[src/rtl/toy_fp_issue_arb_if.sv]
// Handshake bundle between the FP issue requesters, the arbiter and the FP unit.
// The slave modport is the arbiter's view; the master modport drives requests and fp_rdy.
interface toy_fp_issue_arb_if #(
    parameter int unsigned NUM_REQ   = 2,
    parameter int unsigned PLD_WIDTH = 32,
    parameter int unsigned SRC_W     = $clog2(NUM_REQ),
    parameter int unsigned CNT_W     = 16
);
    logic [NUM_REQ-1:0]           req_vld;
    logic [NUM_REQ-1:0]           req_rdy;
    logic [NUM_REQ*PLD_WIDTH-1:0] req_pld;
    logic                         flush;
    logic                         fp_vld;
    logic                         fp_rdy;
    logic [PLD_WIDTH-1:0]         fp_pld;
    logic [SRC_W-1:0]             fp_src_id;
    logic [CNT_W-1:0]             issue_cnt;

    modport master (
        output req_vld, req_pld, flush, fp_rdy,
        input  req_rdy, fp_vld, fp_pld, fp_src_id, issue_cnt
    );

    modport slave (
        input  req_vld, req_pld, flush, fp_rdy,
        output req_rdy, fp_vld, fp_pld, fp_src_id, issue_cnt
    );
endinterface

[src/rtl/toy_fp_issue_arb.sv]
// Round-robin arbiter feeding a one-entry staging register in front of the shared
// non-pipelined FP unit; tags each op with its source id and counts handoffs.
module toy_fp_issue_arb #(
    parameter int unsigned NUM_REQ   = 2,
    parameter int unsigned PLD_WIDTH = 32,
    parameter int unsigned SRC_W     = $clog2(NUM_REQ),
    parameter int unsigned CNT_W     = 16
) (
    input  logic               clk,
    input  logic               rst_n,
    toy_fp_issue_arb_if.slave  bus
);
    typedef enum logic {
        ST_EMPTY = 1'b0,
        ST_FULL  = 1'b1
    } stage_e;

    stage_e               state_q, state_d;
    logic [SRC_W-1:0]     rr_ptr_q, rr_ptr_d;
    logic [SRC_W-1:0]     grant_idx;
    logic [SRC_W-1:0]     src_q;
    logic [PLD_WIDTH-1:0] grant_pld;
    logic [PLD_WIDTH-1:0] pld_q;
    logic [CNT_W-1:0]     cnt_q;
    logic [NUM_REQ-1:0]   req_rdy;
    logic                 stage_vld;
    logic                 fp_vld;
    logic                 handoff;
    logic                 can_load;
    logic                 found;
    logic                 accept;

    assign stage_vld = (state_q == ST_FULL);
    assign fp_vld    = stage_vld & ~bus.flush;
    assign handoff   = fp_vld & bus.fp_rdy;
    assign can_load  = ~bus.flush & (~stage_vld | handoff);

    // Wrapped search split into two linear passes: indices >= rr_ptr first, then the rest.
    always_comb begin
        found     = 1'b0;
        grant_idx = '0;
        for (int unsigned i = 0; i < NUM_REQ; i++) begin
            if (!found && bus.req_vld[i] && (i >= 32'(rr_ptr_q))) begin
                found     = 1'b1;
                grant_idx = SRC_W'(i);
            end
        end
        for (int unsigned i = 0; i < NUM_REQ; i++) begin
            if (!found && bus.req_vld[i] && (i < 32'(rr_ptr_q))) begin
                found     = 1'b1;
                grant_idx = SRC_W'(i);
            end
        end
    end

    always_comb begin
        grant_pld = '0;
        for (int unsigned i = 0; i < NUM_REQ; i++) begin
            if (grant_idx == SRC_W'(i)) begin
                grant_pld = bus.req_pld[i*PLD_WIDTH +: PLD_WIDTH];
            end
        end
    end

    always_comb begin
        req_rdy = '0;
        accept  = found & can_load;
        if (accept) begin
            req_rdy[grant_idx] = 1'b1;
        end
    end

    always_comb begin
        state_d  = state_q;
        rr_ptr_d = rr_ptr_q;
        if (bus.flush) begin
            state_d = ST_EMPTY;
        end else if (accept) begin
            state_d  = ST_FULL;
            rr_ptr_d = (grant_idx == SRC_W'(NUM_REQ - 1)) ? '0 : grant_idx + 1'b1;
        end else if (handoff) begin
            state_d = ST_EMPTY;
        end
    end

    always_ff @(posedge clk or negedge rst_n) begin
        if (!rst_n) begin
            state_q <= ST_EMPTY;
        end else begin
            state_q <= state_d;
        end
    end

    always_ff @(posedge clk or negedge rst_n) begin
        if (!rst_n) begin
            rr_ptr_q <= '0;
            src_q    <= '0;
            pld_q    <= '0;
            cnt_q    <= '0;
        end else begin
            rr_ptr_q <= rr_ptr_d;
            if (accept) begin
                pld_q <= grant_pld;
                src_q <= grant_idx;
            end
            if (handoff) begin
                cnt_q <= cnt_q + 1'b1;
            end
        end
    end

    assign bus.req_rdy   = req_rdy;
    assign bus.fp_vld    = fp_vld;
    assign bus.fp_pld    = pld_q;
    assign bus.fp_src_id = src_q;
    assign bus.issue_cnt = cnt_q;

    a_rdy_onehot0 : assert property (@(posedge clk) disable iff (!rst_n)
        $onehot0(bus.req_rdy));

    a_hold_stable : assert property (@(posedge clk) disable iff (!rst_n)
        (bus.fp_vld && !bus.fp_rdy) |=> ($stable(bus.fp_pld) && $stable(bus.fp_src_id)));
endmodule

[src/flat_wrapper.sv]
// flat-port wrapper written by rule: the top's interface ports become plain ports
module toy_fp_issue_arb_flat 
#(
    parameter int unsigned NUM_REQ   = 2,
    parameter int unsigned PLD_WIDTH = 32,
    parameter int unsigned SRC_W     = $clog2(NUM_REQ),
    parameter int unsigned CNT_W     = 16
)
  (clk, rst_n, bus_req_vld, bus_req_pld, bus_flush, bus_fp_rdy, bus_req_rdy, bus_fp_vld, bus_fp_pld, bus_fp_src_id, bus_issue_cnt);
  toy_fp_issue_arb_if #(.NUM_REQ(NUM_REQ), .PLD_WIDTH(PLD_WIDTH), .SRC_W(SRC_W), .CNT_W(CNT_W)) bus_i ();
  input  logic clk;
  input  logic rst_n;
  input wire logic [$bits(bus_i.req_vld)-1:0] bus_req_vld;
  input wire logic [$bits(bus_i.req_pld)-1:0] bus_req_pld;
  input wire logic [$bits(bus_i.flush)-1:0] bus_flush;
  input wire logic [$bits(bus_i.fp_rdy)-1:0] bus_fp_rdy;
  output wire logic [$bits(bus_i.req_rdy)-1:0] bus_req_rdy;
  output wire logic [$bits(bus_i.fp_vld)-1:0] bus_fp_vld;
  output wire logic [$bits(bus_i.fp_pld)-1:0] bus_fp_pld;
  output wire logic [$bits(bus_i.fp_src_id)-1:0] bus_fp_src_id;
  output wire logic [$bits(bus_i.issue_cnt)-1:0] bus_issue_cnt;
  assign bus_i.req_vld = bus_req_vld;
  assign bus_i.req_pld = bus_req_pld;
  assign bus_i.flush = bus_flush;
  assign bus_i.fp_rdy = bus_fp_rdy;
  assign bus_req_rdy = bus_i.req_rdy;
  assign bus_fp_vld = bus_i.fp_vld;
  assign bus_fp_pld = bus_i.fp_pld;
  assign bus_fp_src_id = bus_i.fp_src_id;
  assign bus_issue_cnt = bus_i.issue_cnt;
  toy_fp_issue_arb #(.NUM_REQ(NUM_REQ), .PLD_WIDTH(PLD_WIDTH), .SRC_W(SRC_W), .CNT_W(CNT_W)) u_core (.clk(clk), .rst_n(rst_n), .bus(bus_i));
endmodule
[config.mk]
export PLATFORM = ihp-sg13g2
export DESIGN_NAME = toy_fp_issue_arb_flat
export DESIGN_NICKNAME = d
export VERILOG_FILES = /design/src/rtl/toy_fp_issue_arb_if.sv /design/src/rtl/toy_fp_issue_arb.sv /design/src/flat_wrapper.sv
export SDC_FILE = /design/constraint.sdc
export NUM_CORES = 1
export LEC_CHECK = 0
export BUFFER_PORTS_ARGS = -buffer_cell sg13g2_buf_2
export CORE_MARGIN = 20
export CORE_UTILIZATION = 43
export DETAILED_ROUTE_END_ITERATION = 8
export HOLD_SLACK_MARGIN = 0.02
export PLACE_DENSITY = 0.77
export SETUP_SLACK_MARGIN = 0.02
export SYNTH_ARGS = -nofsm -noshare
export SYNTH_HDL_FRONTEND = slang
export SYNTH_SLANG_ARGS = --single-unit
export TNS_END_PERCENT = 100
[constraint.sdc]
create_clock -name clk -period 0.95 [get_ports clk]
set_input_delay 0.0475 -clock clk [delete_from_list [all_inputs] [get_ports clk]]
set_output_delay 0.0475 -clock clk [all_outputs]
set_load 0.1 [all_outputs]
# Yosys cells after proc, flatten, opt, wreduce, memory -nomap -nowiden
# Cells that the tools add are included.
# word_totals
register_bits,51
ramBits,0
romBits,0
n_memories,0
inputBits,70
latch_bits,0
out_inout_bits,52
word_cells,40
# op_classes
n_reduce_logical,9
addsub,2
div_mod_pow,0
n_shift,0
n_eq_ne,0
order_cmp,4
muxes,13
bitwise,7
n_mul,0
# op_table
cell,count
$mux W32,1
$add A16 B1 Y16 const B,1
$mux W1,10
$logic_and A1 B1 Y1,5
$and A1 B1 Y1,4
$reduce_bool A3 Y1,1
$logic_not A1 Y1,2
$lt A1 B2 Y1 const B,1
$mux W2,1
$not A1 Y1,2
$reduce_and A2 Y1,1
$add A1 B1 Y1 const B,1
$demux W1 S1,1
$ge A1 B1 Y1 const A,1
$ge A1 B1 Y1 const B,1
$lt A1 B1 Y1 const A,1
$or A1 B1 Y1,1

# Longest topological paths before layout
# Gate-level depths: netlist (run 1).
# depth
ltp_word,15
mapped_depth,7
ltp_nobuf,4

# Worst setup path after synthesis (run 1)
# No wires, ideal clock.
# synth_timing
path_type,flip-flop to flip-flop
from,"register u_core.cnt_q[2], in the netlist u_core.bus.issue_cnt[2]"
to,"register u_core.cnt_q[11], in the netlist u_core.bus.issue_cnt[11]"
t_required_ps,812
period_less_slack_ps,1410
arrival_time_ps,1272
setup_ps,138
path_slack_ps,-460
path_buffers,0
stages_incl_launch_ff,5
cell_sequence,dfrbpq_1 > nand4_1 > nor4_2 > nand4_1 > xnor2_1
# synth_between
elab_chain_cells,1
# synth_rtl
element,line,source
"start, declared",toy_fp_issue_arb.sv:24,logic [CNT_W-1:0] cnt_q;
"start signal, assigned",toy_fp_issue_arb.sv:107,cnt_q <= cnt_q + 1'b1;
$add A16 B1 Y16,toy_fp_issue_arb.sv:107,
# Every way passes these cells.
# A chain may end at the register's enable or synchronous reset.

# Worst setup path after layout (run 1)
# layout_timing
from,"register u_core.state_q, in the netlist u_core.stage_vld"
to,output port bus_req_rdy[0]
# layout_between
elab_chain_cells,6
word_cells_on_any_way,7
cone_classes,mux: 1; bitwise: 6
# layout_rtl
element,line,source
"start, declared",toy_fp_issue_arb.sv:18,"stage_e state_q, state_d;"
"start signal, assigned",toy_fp_issue_arb.sv:90,state_q <= state_d;
$and A1 B1 Y1,toy_fp_issue_arb.sv:34,assign fp_vld = stage_vld & ~bus.flush;
$and A1 B1 Y1,toy_fp_issue_arb.sv:35,assign handoff = fp_vld & bus.fp_rdy;
$or A1 B1 Y1 (*),toy_fp_issue_arb.sv:36,assign can_load = ~bus.flush & (~stage_vld | handoff);
$and A1 B1 Y1 (*),toy_fp_issue_arb.sv:36,
$and A1 B1 Y1 (*),toy_fp_issue_arb.sv:67,accept = found & can_load;
$mux W2 (*),toy_fp_issue_arb.sv:68,if (accept) begin
"end, declared",flat_wrapper.sv:17,output wire logic [$bits(bus_i.req_rdy)-1:0] bus_req_rdy;
# Mark *: on every way between the ends. The rest lies on a longest branch, timed or not.

==> qor.txt, run 1 <==
area grow syn2layout -> 60.5%
final max-slew violation count -> 0
DRC -> 0
Post-Place Cells -> 367
Max VDD drop -> 0.0252 V
final wirelength -> 11.7 mm
max-fanout violation count -> 0
Initial Utilization -> 45.6%
most frequent cells after synthesis -> dfrbpq_1, nand2_1, nand3_1
critical path's top delay family -> simple AND/OR/NAND/NOR gates
failing checks -> setup timing
Routability Congestion -> 0.572
total number of vias -> 2264
Hold Vio Cnt, Final -> 0
# Taps -> 0
dominant cells by area after synthesis -> dfrbpq_1, mux2_1, nand3_1
worst reg2reg path depth -> 7
vias in the first global route -> 2400
Final min period -> 990 ps
setup violators final -> 18
Routed Antenna Nets -> 0
htree depth -> 3
share of cells above drive strength 1 -> 42.9%
RSZ-0062 raised after global routing -> true
final hold slack -> 25.2 ps
post-synthesis cell type count -> 22
Critical Path Start -> u_core.stage_vld
vias per cell -> 5.19
Worst Tran Pin Value -> 230 ps
total track usage -> 8.06%
Critical Path Fanout Max -> 3
yosys warns -> 1
final worst slack -> -39.8 ps
critical register-to-register path startpoint -> u_core.stage_vld
leading area contributor after synthesis -> dfrbpq_1
initial antenna violation count -> 0
Hold Path Class -> in -> reg
final core occ -> 73.2%
slowest cell delay on critical path -> 180 ps
die area -> 19600 um2
Remaining Overflow, GRT -> 0
status -> finished with violations
area of the core -> 9430 um2
row count -> 25
sequential share of the synthesized area -> 58.1%
n_diodes -> 0
Critical Path End -> bus_req_rdy[0]
DP Wirelength -> 8.47 mm
CTS tree -> done
Design Area, Final -> 6910 um2
first-pass GRT wire length -> 17.2 mm
clk_skew -> 1.77 ps
fmax -> 1.01 GHz
#FFs+latches synth -> 51
most frequent cell after synthesis -> dfrbpq_1
drt initial violations -> 89
post-synthesis cell area -> 4300 um2
ys flop type -> dfrbpq_1
TritonRoute pass-1 iters -> 4
Post-Layout Cell Count -> 436
Die H -> 140 um
Post-Syn Instances -> 219
CP required -> 900 ps
Syn Area/Cell -> 19.7 um2
Stages on worst setup path -> 5
fin crit share -> 104%
# port buffers -> 121
Critical Path Start Type -> flop
final net count -> 503
reg-to-reg slack, setup -> -30 ps
final total power -> 6.74 mW
Num Clock Sinks -> 51
Clock Tree Buf Depth -> 2
Post-Syn Nets -> 289
largest net degree at the start of global routing -> 9
Rel. slew slack -> 90.8%
CP Cell Sequence -> nor2b_2, nor3_2, buf_8, and2_2, buf_16
chip width -> 140 um
area share of the largest cell type after synthesis -> 58.1%
FF-to-FF End -> u_core.bus.fp_pld[14]
io pins -> 122
Setup CP Type -> reg -> out
WP buf/inv -> 2
slowest CP cell -> dfrbpq_1
clock latency on the worst-skew pair -> 230 ps
CTS Buf Count -> 9
WP data arrival -> 940 ps
Leak Pwr -> 225 nW
DP Area -> 5850 um2
clk slew on worst S/H paths -> 50 ps
Pwr Density -> 976 nW/um2
Clock Root Buffer -> buf_4
Max Cap Violations -> 0
CP Capture Type -> primary output
wire per inst -> 26.9 um
-- timing repair --
item                                   in CTS  in global routing
pin swaps                                   8                 13
hold buffers                               36                  2
gates resized for setup                    12                 17
setup buffers                              12                  6
endpoints found under the hold margin      19                  2
setup endpoints to repair                  36                 50
cloned                                      0                  0
-- layer usage --
layer | vias up | routed length [um] | GRT usage (%)
Metal1 | 1218 | - | -
Metal2 | 999 | 6500 | 21.4
Metal3 | 47 | 4990 | 12.0
Metal4 | 0 | 241 | 0.119
Metal5 | - | 0 | 0
-- sequential cells by signal, indices dropped and copies added (netlist names) --
register and cells:
u_core.bus.fp_pld 32, u_core.bus.fp_src_id 1, u_core.bus.issue_cnt 16, u_core.rr_ptr_q 1
u_core.stage_vld 1
-- cell usage in the layout, fill, tap and decap left out, drive strengths merged --
cell	instances
buf	186
dfrbpq	51
nand2	44
nand3	43
dlygate4sd3	38
mux2	26
xnor2	13
inv	8
nand4	5
nor2	4
nor3	3
xor2	3
nor2b	3
nand2b	3
nor4	2
a21o	2
and2	1
or3	1
-- worst min-delay path, stage by stage --
cell and delay, ps:
buf_2 60, nand3_1 40, nand3_1 80
-- final cells by class --
type	count	area, um2
fill	401	2530
sequential	51	2520
timing repair buffer	215	2470
multi-input combinational	153	1730
clock buffer	9	131
clock inverter	5	27.2
inverter	3	21.8
-- stage by stage --
step	worst slack (ps)	TNS [ps]
3_5_place_dp	-28.2	-219
3_3_place_gp	15.2	0
4_1_cts	-75.3	-986
2_1_floorplan	-191	-1360
5_1_grt	-93.8	-1810
6_report	-39.8	-230
-- power by group --
part | switching, mW | total (mW) | internal [mW]
logic | 1.71 | 2.42 | 0.708
registers | 0.126 | 3.51 | 3.38
clock network | 0.455 | 0.820 | 0.365
-- logic make-up (layout without fill, tap and decap cells) --
kind of cell    after synthesis  after routing  share of synthesized area (%)
compound gates                2              2                          0.590
mux                          26             26                           11.0
buf+inv                      15            232                           2.95
simple gates                109            109                           22.0
xor+xnor                     16             16                           5.40
flops                        51             51                           58.1
-- worst min path at each step --
stage | start | to | cells past startpoint
after CTS | bus_req_pld[18] | u_core.bus.fp_pld[18] | 3
after detailed placement | bus_req_pld[44] | u_core.bus.fp_pld[12] | 3
after global placement | bus_req_pld[34] | u_core.bus.fp_pld[2] | 3
after floorplan | bus_flush | u_core.stage_vld | 1
final | bus_req_pld[18] | u_core.bus.fp_pld[18] | 3
after global routing | bus_req_pld[18] | u_core.bus.fp_pld[18] | 3
Note: power is estimated with default switching activity, not from simulation.
==> run 2, diff against run 1 <==
- CORE_UTILIZATION: 43 -> 48
- PLACE_DENSITY: 0.77 -> 0.82
- clock period: 0.95 -> 1.04 ns (I/O delays scaled with it)
==> qor.txt, run 2 (synthesis gave the netlist of run 1 again) <==
failing checks -> setup timing
# Taps -> 0
drt initial violations -> 132
vias per cell -> 5.36
initial antenna violation count -> 0
FF-to-FF End -> u_core.bus.issue_cnt[11]
TritonRoute pass-1 iters -> 4
CTS Buf Count -> 9
CP Capture Type -> primary output
Die H -> 135 um
dpl ws -> 13.0 ps
share of cells above drive strength 1 -> 43.9%
commonest non-fill, non-tap cells in the layout -> buf_2, nand3_1, nand2_1
fin crit share -> 101%
WHS Path Cells -> 3
row count -> 24
Critical Path Fanout Max -> 3
RSZ-0062 raised after global routing -> true
fmax -> 0.955 GHz
die area -> 18100 um2
Clock Tree Buf Depth -> 2
area grow syn2layout -> 54.5%
clk_skew -> 5.66 ps
Final min period -> 1050 ps
Hold Path Class -> in -> reg
DP Wirelength -> 8.65 mm
total track usage -> 8.93%
worst reg2reg path depth -> 5
final hold slack -> 27.1 ps
Worst Tran Pin Value -> 239 ps
Largest register FFs -> 32
Rel. slew slack -> 90.4%
Leak Pwr -> 182 nW
final wirelength -> 12.1 mm
Remaining Overflow, GRT -> 0
first-pass GRT wire length -> 17.3 mm
reg-to-reg slack, setup -> 20 ps
htree depth -> 3
total number of vias -> 2235
CTS tree -> done
fill count -> 336
final worst slack -> -6.95 ps
Initial Utilization -> 50.4%
clk slew on worst S/H paths -> 50 ps
WHS Endpoint -> u_core.bus.fp_pld[6]
wire per inst -> 28.9 um
DRC -> 0
clock latency on the worst-skew pair -> 230 ps
setup violators final -> 1
Hold Path Origin -> bus_req_pld[6]
Hold Vio Cnt, Final -> 0
io pins -> 122
largest net degree at the start of global routing -> 9
vias in the first global route -> 2357
storage element area -> 2520 um2
critical register-to-register path startpoint -> u_core.bus.issue_cnt[2]
final total power -> 6.15 mW
WP data arrival -> 990 ps
CP required -> 990 ps
Clock Root Buffer -> buf_4
Num Clock Sinks -> 51
status -> finished with violations
Max VDD drop -> 0.0157 V
Max Cap Violations -> 0
chip width -> 135 um
Routed Antenna Nets -> 0
Pwr Density -> 925 nW/um2
commonest non-fill, non-tap cell in the layout -> buf_2
Setup CP Type -> reg -> out
final net count -> 484
Routability Congestion -> 0.564
n_diodes -> 0
Critical Path Start Type -> flop
Multi-input gate area -> 1720 um2
Final TNS setup -> -6.95 ps
# port buffers -> 121
area of the core -> 8530 um2
final max-slew violation count -> 0
max-fanout violation count -> 0
## run 2: changes by cell type in the layout (fill, tap and decap cells not counted), moves of 2 or more
cell and delta:
dlygate4sd3_1 -5, buf_8 -2, buf_1 -15, buf_2 +3
## run 2: layout make-up
class | instances | share of cell area, %
sequential | 51 | 37.9
timing repair buffer | 196 | 33.6
multi-input combinational | 153 | 25.9
clock buffer | 9 | 1.96
clock inverter | 5 | 0.409
inverter | 3 | 0.246
## run 2: worst max-delay path by stage
stage | slack, ps | from | endpoint | depth (start not counted)
6_report | -7 | u_core.stage_vld | bus_req_rdy[0] | 5
5_1_grt | -70 | u_core.bus.issue_cnt[2] | u_core.bus.issue_cnt[11] | 5
4_1_cts | 20 | u_core.stage_vld | bus_req_rdy[0] | 5
3_5_place_dp | 10 | u_core.bus.issue_cnt[3] | u_core.bus.issue_cnt[11] | 4
3_3_place_gp | 40 | u_core.bus.issue_cnt[3] | u_core.bus.issue_cnt[9] | 5
2_1_floorplan | -120 | u_core.bus.issue_cnt[3] | u_core.bus.issue_cnt[11] | 4
## run 2: worst max-delay path, stage by stage (launching register included)
cell and delay [ps]:
dfrbpq_1 180, nor2b_2 100, nor3_2 140, buf_8 120
and2_2 120, buf_16 100
## run 2: report_power, final
part           internal (mW)  switching [mW]
combinational          0.620            1.58
sequential              3.08           0.119
clock                  0.334           0.420
## run 2: per-stage QoR
stage / utilization, % / cell area, um2 / cells
floorplan: - / 4350 / 219
global placement: 65.7 / 5610 / 354
detailed placement: 65.7 / 5610 / 354
CTS: 75.7 / 6460 / 412
global route: 77.9 / 6650 / 417
finish: 77.9 / 6650 / 417
## run 2: what timing repair did
item	CTS	global route
setup endpoints to repair	7	44
hold buffers	33	0
gates cloned	0	0
resized for setup	10	29
hold endpoints to repair	20	0
setup buffers	11	5
pin swaps	5	4
## run 2: routing by layer
| metal | GRT usage, % | up-vias | routed length [um] |
|---|---|---|---|
| Metal2 | 25.2 | 1008 | 7240 |
| Metal1 | - | 1186 | - |
| Metal5 | 0 | - | 0 |
| Metal4 | 0.608 | 0 | 350 |
| Metal3 | 11.7 | 41 | 4480 |
==> run 3, diff against run 2 <==
- CORE_MARGIN: 20 -> default
==> qor.txt, run 3 (synthesis gave the netlist of run 1 again) <==
vias in the first global route -> 2381
Final min period -> 1040 ps
final total power -> 6.17 mW
switching pwr -> 2.13 mW
Hold Path Class -> in -> reg
failing checks -> setup timing
# Taps -> 0
fin crit share -> 100%
Comb power frac -> 35.1%
final worst slack -> -3.26 ps
sw frac -> 34.5%
max-fanout violation count -> 0
Setup CP Type -> reg -> out
clock power share -> 12.9%
Max VDD drop -> 0.0125 V
Initial Utilization -> 50.4%
setup violators final -> 1
chip width -> 130 um
area of the core -> 8530 um2
drt initial violations -> 186
io pins -> 122
Worst Tran Pin Value -> 232 ps
sequential share of power -> 52.1%
final hold slack -> 23.8 ps
Die H -> 130 um
CP Capture Type -> primary output
final max-slew violation count -> 0
Leak Pwr -> 179 nW
Clock Tree Buf Depth -> 2
Num Clock Sinks -> 51
Rel. slew slack -> 90.7%
Remaining Overflow, GRT -> 0
Int Pwr -> 4.04 mW
# port buffers -> 121
fill count -> 342
Hold Vio Cnt, Final -> 0
Critical Path Fanout Max -> 6
n_diodes -> 0
share of cells above drive strength 1 -> 40.8%
CP required -> 990 ps
Max Cap Violations -> 0
final wirelength -> 11.8 mm
DP Wirelength -> 8.83 mm
vias per cell -> 5.49
Critical Path Start Type -> flop
Routability Congestion -> 0.552
fmax -> 0.959 GHz
Pwr Density -> 924 nW/um2
Largest register FFs -> 32
largest net degree at the start of global routing -> 9
commonest non-fill, non-tap cells in the layout -> buf_2, nand3_1, nand2_1
Clock Root Buffer -> buf_4
row count -> 24
Routed Antenna Nets -> 0
WL Metal2 -> 6.72 mm
commonest non-fill, non-tap cell in the layout -> buf_2
clk slew on worst S/H paths -> 50 ps
WP data arrival -> 990 ps
total track usage -> 9.40%
htree depth -> 3
clock latency on the worst-skew pair -> 230 ps
Metal3 wire len -> 4.42 mm
storage element area -> 2520 um2
CTS Buf Count -> 9
die area -> 16800 um2
routed wl Metal4 -> 662 um
Multi-input gate area -> 1720 um2
total number of vias -> 2357
status -> finished with violations
DRC -> 0
final net count -> 494
TritonRoute pass-1 iters -> 4
CTS tree -> done
first-pass GRT wire length -> 17.4 mm
initial antenna violation count -> 0
clk_skew -> 4.12 ps
area grow syn2layout -> 55.1%
wire per inst -> 27.5 um
RSZ-0062 raised after global routing -> true
[run 3: changes by cell type in the layout (fill, tap and decap cells not counted), sizes merged]
cell         change
buf              +9
dlygate4sd3      +3
[run 3: final timing paths]
kind	start	to	slack [ps]	cells past startpoint
max reg2reg	u_core.rr_ptr_q	u_core.bus.fp_pld[15]	10	7
min	bus_req_pld[14]	u_core.bus.fp_pld[14]	20	3
max in group asynchronous	rst_n	u_core.bus.issue_cnt[5]	270	4
min reg2reg	u_core.bus.issue_cnt[15]	u_core.bus.issue_cnt[15]	280	1
max	u_core.stage_vld	bus_req_rdy[0]	-3	4
min in group asynchronous	rst_n	u_core.bus.fp_pld[10]	410	2
[run 3: layer usage]
metal   global-route usage, %  part of all wire [%]
Metal5                      0                     0
Metal4                  0.664                   5.6
Metal3                   12.6                    37
Metal2                   26.3                    57
[run 3: critical path: stages (launching register included)]
cell and delay, ps:
dfrbpq_1 180, nor2b_2 100, nor3_2 190, and2_2 190, buf_16 100
[run 3: repair_timing]
item	in CTS	in global routing
hold endpoints to repair	19	7
pin swaps	3	7
setup buffers	14	7
setup endpoints to repair	23	40
hold buffers	29	7
gates resized for setup	3	12
[run 3: cell type report]
type | count | area share [%]
flip-flops and latches | 51 | 37.8
multi-input cells | 153 | 25.7
repair buffers | 206 | 33.7
clock inverters | 5 | 0.408
inverters | 3 | 0.245
clock buffers | 11 | 2.17
[run 3: power groups by stage]
| stage | logic (mW) | clock network (mW) | registers (mW) |
|---|---|---|---|
| floorplan | 0.346 | 0 | 4.37 |
| global placement | 1.98 | 0 | 3.24 |
| detailed placement | 2.01 | 0 | 3.25 |
| CTS | 2.12 | 0.815 | 3.21 |
| global route | 2.25 | 0.887 | 3.23 |
| finish | 2.16 | 0.794 | 3.21 |
[run 3: metrics by stage]
stage / setup slack (ps) / setup TNS [ps] / std cells / cell area, um2 / util [%]
floorplan: -119 / -477 / 219 / 4350 / -
global placement: 8.11 / 0 / 358 / 5690 / 66.7
detailed placement: -14.5 / -37.6 / 358 / 5690 / 66.7
CTS: 11.4 / 0 / 417 / 6480 / 75.9
global route: -77.7 / -713 / 429 / 6680 / 78.2
finish: -3.26 / -3.26 / 429 / 6680 / 78.2
